**config.mk**
```make
export PLATFORM = ihp-sg13g2
export DESIGN_NAME = dm_port_arb
export DESIGN_NICKNAME = d
export VERILOG_FILES = /design/src/rtl/dm_port_arb.sv
export SDC_FILE = /design/constraint.sdc
export NUM_CORES = 1
export LEC_CHECK = 0
export BUFFER_PORTS_ARGS = -buffer_cell sg13g2_buf_2
export CAP_MARGIN = 40
export CELL_PAD_IN_SITES_DETAIL_PLACEMENT = 1
export CELL_PAD_IN_SITES_GLOBAL_PLACEMENT = 2
export CORE_MARGIN = 17
export CORE_UTILIZATION = 10
export DETAILED_ROUTE_END_ITERATION = 16
export PLACE_DENSITY_LB_ADDON = 0.1
export SLEW_MARGIN = 10
export SYNTH_ARGS = -nofsm -noshare
export SYNTH_HDL_FRONTEND = slang
export SYNTH_SLANG_ARGS = --single-unit
```
**constraint.sdc**
```tcl
create_clock -name clk -period 0.8 [get_ports clk]
set_input_delay 0 -clock clk [delete_from_list [all_inputs] [get_ports clk]]
set_output_delay 0 -clock clk [all_outputs]
set_load 0.02 [all_outputs]
```
**src/rtl/dm_port_arb.sv**
```systemverilog
// Data-memory port arbiter: core M-stage has priority, DMA gets a forced grant after STARVE_MAX denied cycles.
// Optional macro DM_ARB_BURST_EN lets a forced grant run up to BURST_LEN consecutive DMA beats.
module dm_port_arb #(
   parameter int AW         = 32,
   parameter int DW         = 32,
   parameter int STARVE_MAX = 4,
   parameter int BURST_LEN  = 4
) (
   input  logic            clk,
   input  logic            rst_n,
   input  logic            core_req,
   input  logic            core_wr,
   input  logic [AW-1:0]   core_addr,
   input  logic [DW-1:0]   core_wd,
   input  logic [DW/8-1:0] core_be,
   output logic [DW-1:0]   core_rd,
   output logic            core_stall,
   input  logic            dma_req,
   input  logic            dma_wr,
   input  logic [AW-1:0]   dma_addr,
   input  logic [DW-1:0]   dma_wd,
   input  logic [DW/8-1:0] dma_be,
   output logic            dma_gnt,
   output logic [DW-1:0]   dma_rd,
   output logic            dm_wr,
   output logic [AW-1:0]   dm_addr,
   output logic [DW-1:0]   dm_wd,
   output logic [DW/8-1:0] dm_be,
   input  logic [DW-1:0]   dm_rd,
   output logic [1:0]      arb_state
);

   localparam int StarveW = $clog2(STARVE_MAX + 1);

   if (STARVE_MAX < 1 || STARVE_MAX > 255) begin : g_bad_starve_max
      $error("dm_port_arb: STARVE_MAX out of range 1..255");
   end
   if (BURST_LEN < 1 || BURST_LEN > 255) begin : g_bad_burst_len
      $error("dm_port_arb: BURST_LEN out of range 1..255");
   end

   typedef enum logic [1:0] {
      S_CORE  = 2'b00,
      S_FORCE = 2'b01
   } arb_state_t;

   arb_state_t         state;
   logic [StarveW-1:0] starve_cnt;
   logic               dma_owns;
   logic               stall_raw;
   logic               core_wr_ok;
   logic               dma_sel;

`ifdef DM_ARB_BURST_EN
   localparam int BeatW = $clog2(BURST_LEN + 1);
   logic [BeatW-1:0] beat_cnt;
`endif

   // Ownership and stall depend only on state and the two req lines, so the
   // M-stage address/data can never loop back into core_stall.
   always_comb begin
      dma_owns  = 1'b0;
      stall_raw = 1'b0;
      case (state)
         S_CORE:  dma_owns = !core_req && dma_req;
         S_FORCE: begin
            dma_owns  = dma_req;
            stall_raw = dma_req && core_req;
         end
         default: ;
      endcase
   end

   assign core_wr_ok = (state == S_CORE || state == S_FORCE) && core_req && core_wr && !dma_owns;
   assign dma_sel    = rst_n && dma_owns;

   assign dm_wr      = rst_n && (dma_owns ? dma_wr : core_wr_ok);
   assign dma_gnt    = dma_sel;
   assign core_stall = rst_n && stall_raw;
   assign dm_addr    = dma_sel ? dma_addr : core_addr;
   assign dm_wd      = dma_sel ? dma_wd   : core_wd;
   assign dm_be      = dma_sel ? dma_be   : core_be;
   assign core_rd    = dm_rd;
   assign dma_rd     = dm_rd;
   assign arb_state  = state;

   always_ff @(posedge clk or negedge rst_n) begin
      if (!rst_n) begin
         state      <= S_CORE;
         starve_cnt <= '0;
`ifdef DM_ARB_BURST_EN
         beat_cnt   <= '0;
`endif
      end else begin
         case (state)
            S_CORE: begin
               if (core_req && dma_req) begin
                  if (starve_cnt == StarveW'(STARVE_MAX - 1)) begin
                     state      <= S_FORCE;
                     starve_cnt <= '0;
`ifdef DM_ARB_BURST_EN
                     beat_cnt   <= '0;
`endif
                  end else begin
                     starve_cnt <= starve_cnt + StarveW'(1);
                  end
               end else begin
                  starve_cnt <= '0;
               end
            end
            S_FORCE: begin
               starve_cnt <= '0;
`ifdef DM_ARB_BURST_EN
               // Burst ends on the last allowed beat or on the first idle DMA cycle.
               if (dma_req && beat_cnt != BeatW'(BURST_LEN - 1)) begin
                  beat_cnt <= beat_cnt + BeatW'(1);
               end else begin
                  state <= S_CORE;
               end
`else
               state <= S_CORE;
`endif
            end
            default: begin
               state      <= S_CORE;
               starve_cnt <= '0;
            end
         endcase
      end
   end

endmodule

```
==> flow_summary_export.csv, run 1 <==
group,metric,value,unit
sta,post-route-period-util,124,%
sta,finalCriticalPeriod,989,ps
routing,route.detailed.drc,0,
die,num_rows,39,
grt,grt_first_pass_wirelength,15.6,mm
power,comb_power_share,59.9,%
grt,grt_pass1_vias,1711,
final_layout,synthToLayoutAreaGrowth,87.5,%
final_layout,multi_input_area,1400,um^2
yosys,syn_area,2300,um^2
power,internal_power,1.15,mW
final_layout,final_area,4310,um^2
sta,rsz0062_at_grt,"true",
final_layout,layout.cells.non_filler,329,
die,die_h,186,um
sta,final_hold_viol_count,0,
critical_path,cp_max_fo,8,
power,p_sw,0.470,mW
placement,dpl_cell_area,3910,um^2
final_layout,antenna_cells,0,
power,seqPwrFrac,17.2,%
final_layout,final_util,19.3,%
placement,pre_cts_slack,-70.2,ps
routing,dr_wl_metal3,7.03,mm
routing,drt_iter0_drc,56,
sta,layout_setup_ws,-189,ps
clock_tree,clkLatencyLatePin,120,ps
die,initial_utilization,10.3,%
power,clock_power_share,22.9,%
sta,worst_slew_pin_slew,142,ps
sta,setup_viol,68,
final_layout,register_area,198,um^2
status,violations,"setup timing",
die,core_area,22300,um^2
clock_tree,cts.sinks,4,
routing,drtPass1Iterations,4,
critical_path,arrival,990,ps
yosys,synth_warnings,1,
sta,tns,-10430,ps
sta,clock.fmax,1010,MHz
status,status,"finished with violations",
yosys,synth_nets,336,
critical_path,endpoint_kind,"output port",
power,p_per_area,375,nW/um^2
final_layout,drive_above_1_share,74.2,%
routing,wl_per_cell,38.0,um
grt,grt_antenna_before_repair,0,
yosys,synthDistinctLibCells,17,
grt,gr-total-overflow,0,
placement,io_buffer_count,213,
routing,metal4_length,125,um
final_layout,nFillCells,1729,
yosys,avgSynthCellArea,14.2,um^2
critical_path,cp-start-kind,"register",
sta,drv_fanout,0,
critical_path,cp.required,800,ps
clock_tree,holdBufCountCts,0,
sta,max_slew_margin,94.3,%
die,pin_count,311,
placement,gp_routability_congestion,0.582,
clock_tree,cts_root_buf,"buf_8",
min_path,hold_path.class,"in -> out",
sta,slew_viol_final,0,
die,die_x,186,um
die,tap_cells,0,
routing,routed_wl,12.5,mm
routing,via_per_inst,4.73,
final_layout,fin_nets,504,
routing,routedLengthmetal2,5.35,mm
placement,dp.cells,323,
grt,grt_start_max_net_pins,9,
power,p_leak,1140,nW
sta,fin_skew,1.23,ps
yosys,syn_inst,162,
grt,grt_util_all_layers,4.25,%
clock_tree,cts_tree,"done",
placement,dpl.hpwl,11.7,mm
power,p_sw_share,29.0,%
critical_path,crit_type,"reg -> out",
routing,vias,1557,
yosys,ys_ff_latch,4,
run,cap_violations,0,
clock_tree,cts_max_level,1,
die,die_area,34500,um^2
clock_tree,cts_buffers,3,
yosys,synth_seq_area_share,8.52,%
clock_tree,clk_pin_slew_worst_paths,20,ps
clock_tree,clk_path_buf_depth,2,
routing,final_antenna_net_count,0,
power,vdd_drop_max,0.852,mV
what timing repair did:
item	CTS	global route
setup buffers	0	2
resized for setup	10	13
endpoints found under the setup margin	69	69
power groups by stage:
stage          Clock (mW)  Combinational, mW  Sequential [mW]
6_report            0.370              0.970            0.279
2_1_floorplan           0              0.569            0.281
3_5_place_dp            0              0.878            0.281
5_1_grt             0.393               1.02            0.279
3_3_place_gp            0              0.887            0.281
4_1_cts             0.378              0.931            0.279
metal layers:
| metal | vias to the layer above | track usage (%) | share of wire [%] |
|---|---|---|---|
| Metal2 | 702 | 8.23 | 43 |
| Metal5 | - | 0 | 0 |
| Metal3 | 30 | 8.46 | 56 |
| Metal1 | 825 | - | - |
| Metal4 | 0 | 0.272 | 1.0 |
logic make-up (layout without fill, tap and decap cells):
kind of cell | count (synthesis) | count (layout) | share of synthesized area (%)
muxes | 68 | 68 | 53.6
other | 1 | 1 | 0.315
AOI/OAI and AO/OA | 1 | 1 | 0.394
DFF | 4 | 4 | 8.52
buffers and inverters | 75 | 242 | 31.1
and+or+nand+nor | 12 | 12 | 5.44
xor gates and xnor gates | 1 | 1 | 0.631
layout by cell type (no fill, tap or decap):
cell type  instances
a21oi_1            1
inv_1              2
nand2_1            3
nor3_2             1
tielo              1
buf_2            197
nor2b_2            1
dfrbpq_1           3
mux2_2            10
nand3_1            1
nor2_1             2
buf_16             4
and4_1             2
buf_4              5
dfrbpq_2           1
nand3b_1           1
buf_1              9
xnor2_1            1
mux2_1            58
nor3_1             1
buf_8             25
final timing paths:
path                                          startpoint                       end  slack (ps)  cells past startpoint
worst max register to register  arb_state[0]$_DFFE_PN0P_  arb_state[0]$_DFFE_PN0P_         110                      4
min in group asynchronous                          rst_n   starve_cnt[1]$_DFF_PN0_         220                      2
max in group asynchronous                          rst_n   starve_cnt[2]$_DFF_PN0_         560                      2
worst min-delay path                            dm_rd[0]                core_rd[0]        0.02                      0
worst min register to register   starve_cnt[2]$_DFF_PN0_  arb_state[0]$_DFFE_PN0P_         250                      1
worst max-delay path            arb_state[0]$_DFFE_PN0P_                 dm_wd[28]        -190                      7
area by class of cell:
| class | count | share of cell area, % |
|---|---|---|
| repair buffers | 236 | 60.7 |
| multi-input cells | 82 | 32.5 |
| flip-flops and latches | 4 | 4.59 |
| clock buffers | 4 | 1.81 |
| inverters | 2 | 0.252 |
| tie cells | 1 | 0.168 |
synth_stat cells:
master    instances  area share, %
inv_1             2           0.47
a21oi_1           1           0.39
nand2_1           3           0.95
nand3b_1          1           0.55
nor2b_2           1           0.55
nor3_2            1           0.71
and4_1            2            1.3
buf_8             6            6.2
tielo             1           0.32
buf_16            2            3.9
dfrbpq_1          4            8.5
nand3_1           1           0.39
nor3_1            1           0.39
nor2_1            2           0.63
xnor2_1           1           0.63
buf_1            65             21
mux2_1           68             54
flip-flops by register name, indices dropped and copies added (netlist names):
name,count
starve_cnt,3
arb_state,1
worst max-delay path, stage by stage (launching register included):
cell and delay, ps:
dfrbpq_2 180, nor2b_2 40, nor3_2 100, buf_8 120, buf_8 90, buf_1 80
mux2_1 160, buf_2 100
through the flow:
step | total power, mW | hold slack [ps]
after floorplan | 0.850 | 91.4
after global placement | 1.17 | 0.108
after detailed placement | 1.16 | 0.108
after CTS | 1.59 | 0.108
after global routing | 1.70 | 0.198
final | 1.62 | 0.0224
Note: power is estimated with default switching activity, not from simulation.
==> inputs of run 2 (changes only) <==
Settings changed: CORE_MARGIN 17 to 24, TNS_END_PERCENT from default to 50.
==> run 2 against run 1 <==
Compared with the run above: the flow still finishes with violations (setup timing); total power is 8.7% higher; utilization is 2.1 points higher; global-route usage is 0.082 points higher; final area is 11% higher; flip-flop and latch count stayed put; die area is 16% higher; sequential power hardly changed; combinational power is 15% higher; sequential share of layout area is 0.46 points lower; critical path depth stayed put; clock power is 2% lower; hold slack hardly changed.
==> flow_summary_export.csv, run 2 (synthesis gave the netlist of run 1 again) <==
group,metric,value,unit
grt,grt.busiest_layer,"Metal2",
routing,via_per_inst,4.75,
run,cap_violations,0,
grt,gr-total-overflow,0,
critical_path,worstRegToRegCells,7,
clock_tree,clk_pin_slew_worst_paths,20,ps
routing,wl_per_cell,41.9,um
power,vdd_drop_max,1.95,mV
critical_path,crit_type,"reg -> out",
clock_tree,clkLatencyLatePin,120,ps
min_path,hold_path.class,"in -> out",
sta,final_hold_viol_count,0,
placement,pre_cts_slack,-150,ps
routing,drt_iter0_drc,57,
power,p_per_area,367,nW/um^2
grt,grt_util_all_layers,4.33,%
critical_path,crit_start,"arb_state[0]$_DFFE_PN0P_",
min_path,min_to,"dma_rd[21]",
critical_path,cp-start-kind,"register",
final_layout,layout.cells.non_filler,334,
clock_tree,cts_tree,"done",
grt,metal3_usage,7.81,%
routing,dr_wl_metal3,7.05,mm
status,status,"finished with violations",
clock_tree,cts_root_buf,"buf_8",
routing,routedLengthmetal2,6.79,mm
clock_tree,cts_buffers,3,
grt,grt_pass1_vias,1847,
sta,setup_viol,70,
placement,dpl.hpwl,13.1,mm
critical_path,crit_path_cell_trace,"nor2b_2, nor3_2, buf_8, buf_8, buf_16, mux2_2, buf_8",
clock_tree,clk_path_buf_depth,2,
routing,final_antenna_net_count,0,
sta,layout_setup_ws,-192,ps
die,core_area,22400,um^2
final_layout,layout_commonest_cell,"buf_2",
sta,worst_slew_pin_slew,136,ps
critical_path,reg2reg_slack,-10,ps
critical_path,critPathBufInv,4,
power,power,1.76,mW
status,violations,"setup timing",
clock_tree,cts_max_level,1,
critical_path,endpoint_kind,"output port",
grt,use_metal4,0.179,%
final_layout,antenna_cells,0,
die,num_rows,39,
die,initial_utilization,10.3,%
die,die_h,200,um
sta,drv_fanout,0,
placement,dp.cells,325,
placement,gp_routability_congestion,0.608,
routing,metal4_length,168,um
routing,routed_wl,14.0,mm
critical_path,cpLargestDelayFamily,"buffers and inverters",
final_layout,drive_above_1_share,74.9,%
critical_path,cp_max_fo,6,
sta,slew_viol_final,0,
final_layout,largest_register_ffs,3,
critical_path,slowest_stage,"dfrbpq_2",
sta,finalCriticalPeriod,992,ps
final_layout,top_register,"starve_cnt",
routing,vias,1587,
min_path,hold_start,"dm_rd[21]",
sta,post-route-period-util,124,%
die,die_x,200,um
grt,grt_start_max_net_pins,9,
grt,grtUsagemetal2,9.52,%
sta,max_slew_margin,94.6,%
clock_tree,holdBufCountCts,0,
final_layout,fin_nets,509,
power,p_leak,1130,nW
critical_path,rr_endpoint,"arb_state[0]$_DFFE_PN0P_",
critical_path,cpPeakStageDelay,180,ps
sta,clock.fmax,1010,MHz
clock_tree,cts.sinks,4,
sta,fin_skew,0.502,ps
grt,grt_antenna_before_repair,0,
placement,io_buffer_count,213,
critical_path,arrival,990,ps
sta,rsz0062_at_grt,"true",
critical_path,cp.required,800,ps
final_layout,mostFrequentLayoutCells,"buf_2 (174), mux2_1 (58), buf_8 (46)",
die,tap_cells,0,
routing,drtPass1Iterations,4,
grt,grt_first_pass_wirelength,18.0,mm
critical_path,r2r-start,"arb_state[0]$_DFFE_PN0P_",
critical_path,crit_top_cell,"buf_8",
final_layout,synthToLayoutAreaGrowth,108,%
min_path,whs_path_depth,0,
die,die_area,39900,um^2
routing,route.detailed.drc,0,
die,pin_count,311,
run 2: where the power goes:
part	internal (mW)	total [mW]	switching, mW
combinational	0.703	1.12	0.416
clock	0.288	0.363	0.0736
sequential	0.277	0.279	0.00198
run 2: worst max path at each step:
stage                     depth (start not counted)    endpoint  slack, ps
final                                             7   dm_wd[23]       -190
after global routing                              7  dm_addr[0]       -260
after CTS                                         7  dm_addr[8]       -240
after detailed placement                          6   dm_wd[23]       -150
after global placement                            6   dm_wd[23]       -110
after floorplan                                   6   dm_wd[15]        -10
run 2: repair_timing:
item                       CTS  global route
hold endpoints to repair     0             0
pin swaps                    3             2
resized for setup           53            16
setup buffers                7             1
setup endpoints to repair   69            74
run 2: layout make-up:
type / count / area (um^2)
repair buffers: 241 / 3090
flip-flops and latches: 4 / 198
fillers: 1698 / 17600
multi-input cells: 82 / 1410
clock buffers: 4 / 78.0
tie cells: 1 / 7.26
inverters: 2 / 10.9
run 2: layer usage:
layer	share of wire, %	vias to the layer above
Metal3	50	39
Metal4	1.2	0
Metal1	-	836
Metal2	48	712
Metal5	0	-
run 2: stage by stage:
stage	area [um^2]	utilization (%)	TNS [ps]	hold slack, ps
5_1_grt	4800	21.4	-16310	0.197
3_5_place_dp	3850	17.2	-7850	0.108
6_report	4800	21.4	-11850	0.0227
3_3_place_gp	3850	17.2	-5310	0.108
4_1_cts	4600	20.6	-14510	0.108
2_1_floorplan	2320	-	-126	91.4
run 2: worst reg2reg max path, delay by kind of cell (launching register included):
kind / cells / stage delay (ps)
buffers and inverters: 4 / 290
DFF: 1 / 180
and+or+nand+nor: 3 / 220
==> inputs of run 3 (changes only) <==
Settings changed: CORE_ASPECT_RATIO from default to 1.4.
==> run 3 against run 2 <==
Compared with the run above: sequential share of layout area increased by 0.096 points; via count increased by 2.2%; largest cell class unchanged; first-iteration DRC count increased by 12%; non-clock buffer count decreased by 3; setup slack got worse by 9.4 ps; largest power group unchanged; flip-flop and latch count unchanged; utilization decreased by 0.42 points; the run still ends with setup timing unresolved; clock power increased by 2%; register-to-register slack improved by 100 ps.
==> flow_summary_export.csv, run 3 (synthesis gave the netlist of run 1 again) <==
group,metric,value,unit
die,num_rows,46,
placement,dpl_cell_area,3880,um^2
clock_tree,holdBufCountCts,0,
critical_path,critPathBufInv,4,
clock_tree,clkLatencyLatePin,120,ps
grt,grt_antenna_before_repair,0,
placement,dp.cells,323,
routing,top_layer,"Metal4",
final_layout,layout.cells.non_filler,331,
grt,grt_start_max_net_pins,9,
critical_path,arrival,1000,ps
routing,metal4_length,406,um
power,p_leak,1130,nW
clock_tree,cts_buffers,3,
power,vdd_drop_max,2.82,mV
routing,via_per_inst,4.90,
min_path,whs_path_depth,0,
critical_path,crit_type,"reg -> out",
critical_path,crit_cells,7,
sta,tns,-10700,ps
die,die_x,176,um
min_path,hold_path.class,"in -> out",
power,clock_power_share,21.3,%
critical_path,cp-start-kind,"register",
critical_path,cpPeakStageDelay,180,ps
final_layout,final_util,21.0,%
die,core_area,22300,um^2
final_layout,nFillCells,1689,
clock_tree,cts_tree,"done",
power,comb_power_share,62.7,%
critical_path,cpLargestDelayFamily,"buffers and inverters",
min_path,hold_start,"dm_rd[14]",
critical_path,rr_endpoint,"arb_state[0]$_DFFE_PN0P_",
die,pin_count,311,
critical_path,endpoint_kind,"output port",
routing,final_antenna_net_count,0,
status,violations,"setup timing",
final_layout,antenna_cells,0,
routing,route.detailed.drc,0,
sta,worst_slew_pin_slew,148,ps
routing,routedLengthmetal2,7.75,mm
power,internal_power,1.24,mW
power,seqPwrFrac,16.0,%
routing,wl_per_cell,44.0,um
power,p_sw_share,28.6,%
placement,gp_routability_congestion,0.643,
sta,drv_fanout,0,
critical_path,cp.required,800,ps
critical_path,slowest_stage,"dfrbpq_2",
placement,dpl.hpwl,13.7,mm
sta,post-route-period-util,125,%
grt,grt_pass1_vias,1764,
routing,vias,1622,
grt,gr-total-overflow,0,
routing,routed_wl,14.6,mm
sta,finalCriticalPeriod,1000,ps
final_layout,final_area,4690,um^2
clock_tree,clk_pin_slew_worst_paths,20,ps
final_layout,mostFrequentLayoutCells,"buf_2 (176), mux2_1 (58), buf_8 (42)",
sta,clock.fmax,999,MHz
placement,io_buffer_count,213,
sta,setup_viol,69,
final_layout,largest_register_ffs,3,
sta,layout_setup_ws,-201,ps
die,die_h,227,um
grt,grt_util_all_layers,4.61,%
sta,max_slew_margin,94.1,%
critical_path,crit_path_cell_trace,"nor2b_2, nor3_2, buf_8, buf_16, buf_16, mux2_1, buf_8",
die,initial_utilization,10.3,%
critical_path,worstRegToRegCells,4,
critical_path,reg2reg_slack,90,ps
die,tap_cells,0,
sta,slew_viol_final,0,
power,p_sw,0.499,mW
routing,drt_iter0_drc,64,
routing,drtPass1Iterations,4,
clock_tree,cts_max_level,1,
critical_path,r2r-start,"arb_state[0]$_DFFE_PN0P_",
status,status,"finished with violations",
sta,final_hold_viol_count,0,
power,p_per_area,372,nW/um^2
sta,fin_skew,0.370,ps
sta,rsz0062_at_grt,"true",
final_layout,drive_above_1_share,74.9,%
final_layout,fin_nets,506,
die,die_area,40100,um^2
critical_path,cp_max_fo,8,
final_layout,synthToLayoutAreaGrowth,104,%
grt,grt_first_pass_wirelength,18.5,mm
run,cap_violations,0,
final_layout,top_register,"starve_cnt",
min_path,min_to,"dma_rd[14]",
clock_tree,cts.sinks,4,
routing,dr_wl_metal3,6.40,mm
clock_tree,cts_root_buf,"buf_8",
final_layout,layout_commonest_cell,"buf_2",
sta,hold_slack,0.0224,ps
clock_tree,clk_path_buf_depth,2,
run 3: changes by cell type in the layout (fill, tap and decap cells not counted):
cell     delta
buf_2       +2
buf_1       -3
nand2_2     -1
buf_16      -1
a21oi_1     +1
a21oi_2     -1
nand2_1     +1
buf_4       +3
buf_8       -4
run 3: metal layers:
| metal | vias up | GRT usage (%) |
|---|---|---|
| Metal1 | 828 | - |
| Metal5 | - | 0 |
| Metal2 | 741 | 11.9 |
| Metal3 | 53 | 6.90 |
| Metal4 | 0 | 0.225 |
run 3: layout make-up:
type                       instances  area [um^2]  share of cell area (%)
clock buffer                       4         78.0                    1.66
timing repair buffer             238         2990                    63.8
tie                                1         7.26                   0.155
sequential                         4          198                    4.22
inverter                           2         10.9                   0.232
multi-input combinational         82         1400                    29.9
run 3: worst max-delay path by stage:
stage	startpoint	end	slack, ps
finish	arb_state[0]$_DFFE_PN0P_	dm_addr[18]	-200
global route	arb_state[0]$_DFFE_PN0P_	dm_addr[18]	-280
CTS	arb_state[0]$_DFFE_PN0P_	dm_addr[11]	-220
detailed placement	arb_state[0]$_DFFE_PN0P_	dm_be[1]	-120
global placement	arb_state[0]$_DFFE_PN0P_	dm_be[1]	-100
floorplan	arb_state[0]$_DFFE_PN0P_	dm_wd[15]	-10
run 3: power groups by stage:
stage	combinational (mW)	sequential, mW	clock (mW)
floorplan	0.569	0.281	0
global placement	0.898	0.281	0
detailed placement	0.886	0.281	0
CTS	1.05	0.279	0.374
global route	1.16	0.280	0.393
finish	1.09	0.279	0.372
run 3: timing repair:
action / CTS / global route
gates resized for setup: 48 / 17
gates cloned: 0 / 0
pin swaps: 0 / 0
endpoints found under the setup margin: 69 / 70
setup buffers: 4 / 2
run 3: through the flow:
step	power [mW]	setup slack (ps)
finish	1.74	-201
global route	1.83	-279
CTS	1.70	-215
detailed placement	1.17	-117
global placement	1.18	-102
floorplan	0.850	-12.6
run 3: worst reg2reg max path, stage by stage (launching register included):
cell and delay (ps):
dfrbpq_2 180, nor2b_2 60, buf_1 100, nand2_1 120, nor3_1 110
